### config.mk
export PLATFORM = asap7
export DESIGN_NAME = seq_mult_param_flat
export DESIGN_NICKNAME = d
export VERILOG_FILES = /design/src/rtl/seq_mult_param_if.sv /design/src/rtl/seq_mult_param.sv /design/src/flat_wrapper.sv
export SDC_FILE = /design/constraint.sdc
export NUM_CORES = 1
export LEC_CHECK = 0
export ABC_AREA = 1
export BUFFER_PORTS_ARGS = -buffer_cell BUFx2_ASAP7_75t_R
export CORE_MARGIN = 1
export CORE_UTILIZATION = 40
export CORNER = TC
export DETAILED_ROUTE_END_ITERATION = 8
export PLACE_DENSITY_LB_ADDON = 0.12
export SYNTH_ARGS = -nofsm -noshare
export SYNTH_HDL_FRONTEND = slang
export SYNTH_SLANG_ARGS = --single-unit
### constraint.sdc
# times in ps, capacitances in fF
create_clock -name clk -period 415 [get_ports clk]
set_input_delay 41.5 -clock clk [delete_from_list [all_inputs] [get_ports clk]]
set_output_delay 41.5 -clock clk [all_outputs]
set_load 2 [all_outputs]
### src/rtl/seq_mult_param_if.sv
// Operand/result bundle between an operand producer and the sequential multiplier.
// The producer drives the operands; the multiplier returns the product, its strobe and a busy flag.
interface seq_mult_param_if #(
  parameter int WIDTH = 8
);
  logic               in_en;
  logic               signed_mode;
  logic [WIDTH-1:0]   a;
  logic [WIDTH-1:0]   b;
  logic [2*WIDTH-1:0] prdct;
  logic               out_en;
  logic               busy;

  modport master (
    output in_en, signed_mode, a, b,
    input  prdct, out_en, busy
  );

  modport slave (
    input  in_en, signed_mode, a, b,
    output prdct, out_en, busy
  );
endinterface

### src/rtl/seq_mult_param.sv
// Sequential shift-add multiplier: one adder, one multiplier bit per clock.
// Signed operands are multiplied as magnitudes and the sign is applied in a final step.
module seq_mult_param #(
  parameter int WIDTH = 8
) (
  input  logic            clk,
  input  logic            rst,
  seq_mult_param_if.slave bus
);
  localparam int CNT_W = $clog2(WIDTH);
  localparam int PW    = 2 * WIDTH;

  typedef enum logic [1:0] {IDLE, CALC, FIX, DONE} state_t;

  state_t             state_reg, state_next;
  logic [WIDTH:0]     mcand_reg, mcand_next;
  logic [WIDTH-1:0]   mplier_reg, mplier_next;
  logic [PW-1:0]      acc_reg, acc_next;
  logic [PW-1:0]      prdct_reg, prdct_next;
  logic [CNT_W-1:0]   cnt_reg, cnt_next;
  logic               neg_reg, neg_next;
  logic               out_en_reg, out_en_next;
  logic               busy_reg, busy_next;

  logic [WIDTH:0]     a_ext, b_ext;
  logic [WIDTH:0]     a_mag, b_mag;
  logic [PW-1:0]      addend;

  // Sign-extend by one bit so the most-negative value has a representable magnitude.
  always_comb begin
    a_ext = {bus.signed_mode & bus.a[WIDTH-1], bus.a};
    b_ext = {bus.signed_mode & bus.b[WIDTH-1], bus.b};
    a_mag = a_ext[WIDTH] ? (~a_ext + 1'b1) : a_ext;
    b_mag = b_ext[WIDTH] ? (~b_ext + 1'b1) : b_ext;
  end

  assign addend = {{(WIDTH-1){1'b0}}, mcand_reg} << cnt_reg;

  always_comb begin
    state_next  = state_reg;
    mcand_next  = mcand_reg;
    mplier_next = mplier_reg;
    acc_next    = acc_reg;
    prdct_next  = prdct_reg;
    cnt_next    = cnt_reg;
    neg_next    = neg_reg;
    out_en_next = 1'b0;
    busy_next   = busy_reg;

    case (state_reg)
      IDLE, DONE: begin
        state_next = IDLE;
        if (bus.in_en) begin
          // Multiplier magnitude never exceeds 2^(WIDTH-1) or 2^WIDTH-1, so WIDTH bits suffice.
          mcand_next  = a_mag;
          mplier_next = b_mag[WIDTH-1:0];
          neg_next    = bus.signed_mode & (bus.a[WIDTH-1] ^ bus.b[WIDTH-1]);
          acc_next    = '0;
          cnt_next    = '0;
          busy_next   = 1'b1;
          state_next  = CALC;
        end
      end

      CALC: begin
        if (mplier_reg[cnt_reg]) begin
          acc_next = acc_reg + addend;
        end
        cnt_next = cnt_reg + 1'b1;
        if (cnt_reg == CNT_W'(WIDTH - 1)) begin
          state_next = FIX;
        end
      end

      FIX: begin
        prdct_next  = neg_reg ? (~acc_reg + 1'b1) : acc_reg;
        out_en_next = 1'b1;
        busy_next   = 1'b0;
        state_next  = DONE;
      end

      default: begin
        state_next = IDLE;
        busy_next  = 1'b0;
      end
    endcase
  end

  always_ff @(posedge clk) begin
    if (rst) begin
      state_reg  <= IDLE;
      mcand_reg  <= '0;
      mplier_reg <= '0;
      acc_reg    <= '0;
      prdct_reg  <= '0;
      cnt_reg    <= '0;
      neg_reg    <= 1'b0;
      out_en_reg <= 1'b0;
      busy_reg   <= 1'b0;
    end else begin
      state_reg  <= state_next;
      mcand_reg  <= mcand_next;
      mplier_reg <= mplier_next;
      acc_reg    <= acc_next;
      prdct_reg  <= prdct_next;
      cnt_reg    <= cnt_next;
      neg_reg    <= neg_next;
      out_en_reg <= out_en_next;
      busy_reg   <= busy_next;
    end
  end

  assign bus.prdct  = prdct_reg;
  assign bus.out_en = out_en_reg;
  assign bus.busy   = busy_reg;
endmodule

### src/flat_wrapper.sv
// flat-port wrapper written by rule: the top's interface ports become plain ports
module seq_mult_param_flat 
#(
  parameter int WIDTH = 8
)
  (clk, rst, bus_in_en, bus_signed_mode, bus_a, bus_b, bus_prdct, bus_out_en, bus_busy);
  seq_mult_param_if #(.WIDTH(WIDTH)) bus_i ();
  input  logic clk;
  input  logic rst;
  input wire logic [$bits(bus_i.in_en)-1:0] bus_in_en;
  input wire logic [$bits(bus_i.signed_mode)-1:0] bus_signed_mode;
  input wire logic [$bits(bus_i.a)-1:0] bus_a;
  input wire logic [$bits(bus_i.b)-1:0] bus_b;
  output wire logic [$bits(bus_i.prdct)-1:0] bus_prdct;
  output wire logic [$bits(bus_i.out_en)-1:0] bus_out_en;
  output wire logic [$bits(bus_i.busy)-1:0] bus_busy;
  assign bus_i.in_en = bus_in_en;
  assign bus_i.signed_mode = bus_signed_mode;
  assign bus_i.a = bus_a;
  assign bus_i.b = bus_b;
  assign bus_prdct = bus_i.prdct;
  assign bus_out_en = bus_i.out_en;
  assign bus_busy = bus_i.busy;
  seq_mult_param #(.WIDTH(WIDTH)) u_core (.clk(clk), .rst(rst), .bus(bus_i));
endmodule
### Word-level counts from Yosys, hierarchy flattened

Cells that the tools add are included.
W data, S select, Z words.

| cells by class | value |
|---|---|
| $add $sub $neg | 5 |
| order comparisons | 1 |
| equal/unequal tests | 7 |
| shift operators | 1 |
| multiplexer cells | 16 |
| bitwise logic cells | 7 |
| reductions and logical operators | 8 |

Operator list:

| cell | number |
|---|---|
| $mux W16 | 3 |
| $pmux W16 S2 | 1 |
| $add A16 B1 Y16 const B | 1 |
| $add A16 B16 Y16 | 1 |
| $not A16 Y16 | 1 |
| $shl A9 B3 Y16 | 1 |
| $add A9 B1 Y9 const B | 1 |
| $mux W9 | 1 |
| $not A9 Y9 | 1 |
| $add A8 B1 Y8 const B | 1 |
| $mux W8 | 1 |
| $not A8 Y8 | 1 |
| $pmux W2 S3 | 1 |
| $pmux W3 S2 | 1 |
| $reduce_and A2 Y1 | 3 |
| $eq A2 B2 Y1 const B | 2 |
| $lt A3 B4 Y1 const B | 1 |
| $mux W1 | 4 |
| $ne A2 B1 Y1 const B | 2 |
| $reduce_bool A2 Y1 | 2 |
| $add A3 B1 Y3 const B | 1 |
| $and A1 B1 Y1 | 3 |
| $bmux W1 S3 | 1 |
| $eq A3 B3 Y1 const B | 1 |
| 9 further kinds | 9 |

| storage, ports and cells | value |
|---|---|
| register bits | 57 |
| input port bits | 20 |
| word-level logic and storage cells | 54 |

### Depth between registers and ports, before layout

| depth | value |
|---|---|
| depth after elaboration | 4 |
| mapped depth | 16 |
| depth with buffers taken out | 14 |

### Worst setup path before layout

No wires, ideal clock.

| timing | value |
|---|---|
| path type | reg2reg |
| start point | reg u_core.cnt_reg[2] |
| end point | reg u_core.acc_reg[6] |
| library setup time | 21.5 ps |
| arrival time | 354.3 ps |
| data required time | 393.5 ps |
| slack | 39.2 ps |
| cell stages (with the launch flop) | 15 |
| path buffers | 3 |
| cells stage by stage | DFFHQNx1 BUFx3 INVx2 BUFx4f BUFx4f NOR2x1 FAx1 INVx1 NAND3x1 AOI21x1 AOI21x1 INVx2 AO21x1 AO21x1 AOI21x1 |

| between the ends | value |
|---|---|
| cells in the longest elaborated chain, start to end | 4 |

RTL lines:

| element | line | source |
|---|---|---|
| from (decl) | seq_mult_param.sv:20 | `logic [CNT_W-1:0] cnt_reg, cnt_next;` |
| from (signal assigned) | seq_mult_param.sv:106 | `cnt_reg <= cnt_next;` |
| $shl A9 B3 Y16 / $bmux W1 S3 (equally long branches) | seq_mult_param.sv:37, seq_mult_param.sv:66 |  |
| $add A16 B16 Y16 / $mux W1 (equally long branches) | seq_mult_param.sv:67, seq_mult_param.sv:66 |  |
| $mux W16 / $ne A2 B1 Y1 (equally long branches) | - |  |
| $pmux W16 S2 / $reduce_and A3 Y1 (equally long branches) | - |  |
| to (signal assigned) | seq_mult_param.sv:104 | `acc_reg <= acc_next;` |
| to (decl) | seq_mult_param.sv:18 | `logic [PW-1:0] acc_reg, acc_next;` |

Parallel ways exist; a longest one is shown, timed or not. The select of a mux whose other input is x is not followed.
A chain may end at the register's enable or synchronous reset.

### Final worst setup path

| timing | value |
|---|---|
| start point | reg u_core.cnt_reg[0] |
| end point | reg u_core.acc_reg[12] |

Same word-level chain as after synthesis.

==> results.sh <==
export IMPL_routed_wl_microns=1670
export IMPL_hp_class="primary input to flop"
export IMPL_maxCapViolations=0
export IMPL_required_ps=465
export IMPL_grt_max_degree=31
export IMPL_ys_warn_count=1
export IMPL_period_minus_slack_ps=405
export IMPL_grt_use_m3_pct=16.8
export IMPL_cts_sinks=56
export IMPL_fin_ws_ps=10.1
export IMPL_root_buffer="BUFx4"
export IMPL_first_global_vias=5249
export IMPL_clk_pin_slew_worst_paths_ps=35
export IMPL_placed_cells=836
export IMPL_drtIter0Drc=125
export IMPL_synth_top_area_share_pct=20.7
export IMPL_clock_path_buffers=2
export IMPL_vdd_drop_max_uv=2340
export IMPL_clk_latency_ps=65
export IMPL_power_density_nw_per_um2=6180
export IMPL_wl_m3_microns=850
export IMPL_numCtsBuffers=5
export IMPL_areaGrowthSynthToFinish_pct=9.94
export IMPL_critical_path_max_fanout=30
export IMPL_viasPerCell=6.67
export IMPL_cp_slowest_cell="DFFHQNx2"
export IMPL_p_seq_share_pct=36.4
export IMPL_syn_inst=696
export IMPL_antenna_left=0
export IMPL_switching_power_w=0.000210
export IMPL_start_util_pct=41.0
export IMPL_power_total_w=0.000536
export IMPL_dieArea_sq_um=257
export IMPL_outcome="finished clean"
export IMPL_die_h_microns=16.0
export IMPL_worstSetupPathType="flop to flop"
export IMPL_core_area_sq_um=193
export IMPL_comb_power_share_pct=42.8
export IMPL_clock_skew_ps=5.83
export IMPL_synthArstFlopShare_pct=0
export IMPL_ys_ff_latch=56
export IMPL_use_m2_pct=19.1
export IMPL_antenna_diode_count=0
export IMPL_m4_usage_pct=1.56
export IMPL_synth_area_leaders="DFFHQNx1 21%, AOI21x1 13%, OAI21x1 9.6%"
export IMPL_cp_arrival_ps=454
export IMPL_grt_pass1_wl_microns=2680
export IMPL_syn_area_per_cell_sq_um=0.113
export IMPL_stdcell_count=857
export IMPL_drtPass1Iterations=4
export IMPL_cts_tree="done"
export IMPL_finalHoldViolCount=0
export IMPL_finalSetupViolCount=0
export IMPL_detail_route_wl_per_cell_microns=1.95
export IMPL_syn_nets=717
export IMPL_endpoint_kind="flop"
export IMPL_nets=775
export IMPL_intPower_w=0.000327
export IMPL_dp_slack_ps=9.92
export IMPL_p_sw_share_pct=39.1
export IMPL_gp_congestion=0.566
export IMPL_p_leak_nw=81.8
export IMPL_track_usage_pct=8.06
export IMPL_synth_top_cell_by_area="DFFHQNx1"
export IMPL_p_clk_share_pct=20.7
export IMPL_fin_crit_sh_pct=97.6
export IMPL_route_m4_wl_microns=86
export IMPL_synth_area_sq_um=78.9
export IMPL_yosysSeqAreaShare_pct=20.7
export IMPL_io_buffers=37
export IMPL_report_final_slew_viol_count=0
export IMPL_hpwl_microns=1420
export IMPL_wl_m2_microns=712
export IMPL_ys_flop_type="DFFHQNx1"
export IMPL_grt_ovfl_total=0
export IMPL_synth_cell_types=38
export IMPL_fin_util_pct=45.1
export IMPL_drc=0
export IMPL_drive_above_1_share_pct=28.3
export IMPL_path_cells="BUFx12f > NOR2x1 > INVx1 > AOI21x1 > OAI21x1 > AOI21x1 > NOR2x2 > NAND2x2 > NOR2x1 > NAND3x1 > NAND2x1 > AOI21x1 > NAND2x1 > AOI21x1"
export IMPL_fmax_ghz=2.47
export IMPL_num_rows=51
export IMPL_die_x_microns=16.0
export IMPL_max_stage_delay_ps=77
export IMPL_busiest_layer="M2"
export IMPL_io_pins=38
export IMPL_start_kind="flop"
export IMPL_vias=5716
export IMPL_htree_levels=2
export IMPL_relSlewSlack_pct=63.6
export IMPL_worstMarginPinSlew_ps=117
export IMPL_crit_top_cell="AOI21x1"
==> logic make-up after synthesis <==
kind of cell / synth area share (%)
and+or+nand+nor: 24.5
buffers and inverters: 11.4
adders and majority gates: 0.259
DFF: 20.7
xor gates and xnor gates: 6.30
AOI/OAI and AO/OA: 36.8
==> final timing paths <==
path / from / to / cells past startpoint / slack, ps
max: u_core.cnt_reg[0] / u_core.acc_reg[12] / 14 / 10
min: bus_a[7] / u_core.mcand_reg[7] / 2 / 4
max reg2reg: u_core.cnt_reg[0] / u_core.acc_reg[12] / 14 / 10
min reg2reg: u_core.mplier_reg[6] / u_core.mplier_reg[6] / 2 / 65
==> power by group through the flow <==
stage,Sequential [W],Clock [W],Combinational [W]
finish,0.000195,0.000111,0.000230
global placement,0.000202,0,0.000220
CTS,0.000195,0.000113,0.000222
global route,0.000196,0.000117,0.000242
floorplan,0.000196,0,0.000201
detailed placement,0.000202,0,0.000222
==> what timing repair did <==
action / CTS / global route
gates resized for setup: 0 / 5
hold endpoints to repair: 2 / 1
hold buffers: 2 / 1
setup buffers: 0 / 10
setup endpoints to repair: 0 / 3
==> cells in the mapped netlist, types with 4 or more instances <==
cell type	instances
NOR2x2	6
NAND2x1	58
XOR2x2	30
BUFx3	4
INVx1	98
AO21x1	70
AND3x1	8
BUFx2	20
OA211x2	18
AND2x2	23
DFFHQNx1	56
NAND2x2	4
NOR2x1	63
BUFx12f	6
OR3x1	9
NAND3x1	15
OAI21x1	65
INVx2	7
AOI21x1	88
OA21x2	20
==> per-stage QoR <==
step | TNS (ps) | area (sq um) | hold slack, ps
final | 0 | 86.8 | 3.59
after global routing | -2.18 | 86.8 | 2.44
after CTS | 0 | 85.5 | 0.475
after detailed placement | 0 | 84.0 | 66.7
after global placement | 0 | 84.0 | 66.4
after floorplan | 0 | 78.9 | 48.6
==> worst max-delay path: cells and delay by family, from the launching register on <==
family	cells	cell delay (ps)
flops	1	77
buf+inv	2	52
compound gates	5	91
simple gates	7	155
==> placed cells by master (no fill, tap or decap), types with 2 or more instances in the layout <==
master / n
NAND2x2: 4
BUFx4: 5
OA211x2: 18
OA21x2: 20
NOR2x1: 61
INVx2: 7
XOR2x2: 30
NAND2x1: 58
AND3x1: 8
DFFHQNx1: 55
OAI21x1: 65
NAND3x1: 15
INVx1: 98
AO32x1: 2
AO22x1: 3
BUFx6f: 4
BUFx3: 42
NOR3x1: 3
AND2x2: 23
AND2x4: 3
OR4x1: 2
AOI21x1: 88
BUFx2: 40
OR3x1: 9
AO21x1: 70
NOR2x2: 8
==> per-layer routing <==
layer  part of all wire [%]  vias up
M1                        -     2395
M2                       43     3129
M3                       51      173
M4                      5.1       19
M5                      1.4        0
M6                        0        0
M7                        0        -
==> final cells by class <==
cell class,instances,area (sq um)
timing repair buffer,87,7.44
clock inverter,2,0.452
fill,1057,106
clock buffer,6,0.948
multi-input combinational,497,53.7
sequential,56,16.3
inverter,107,4.93
tap,102,2.97
(Power assumes the default switching activity.)
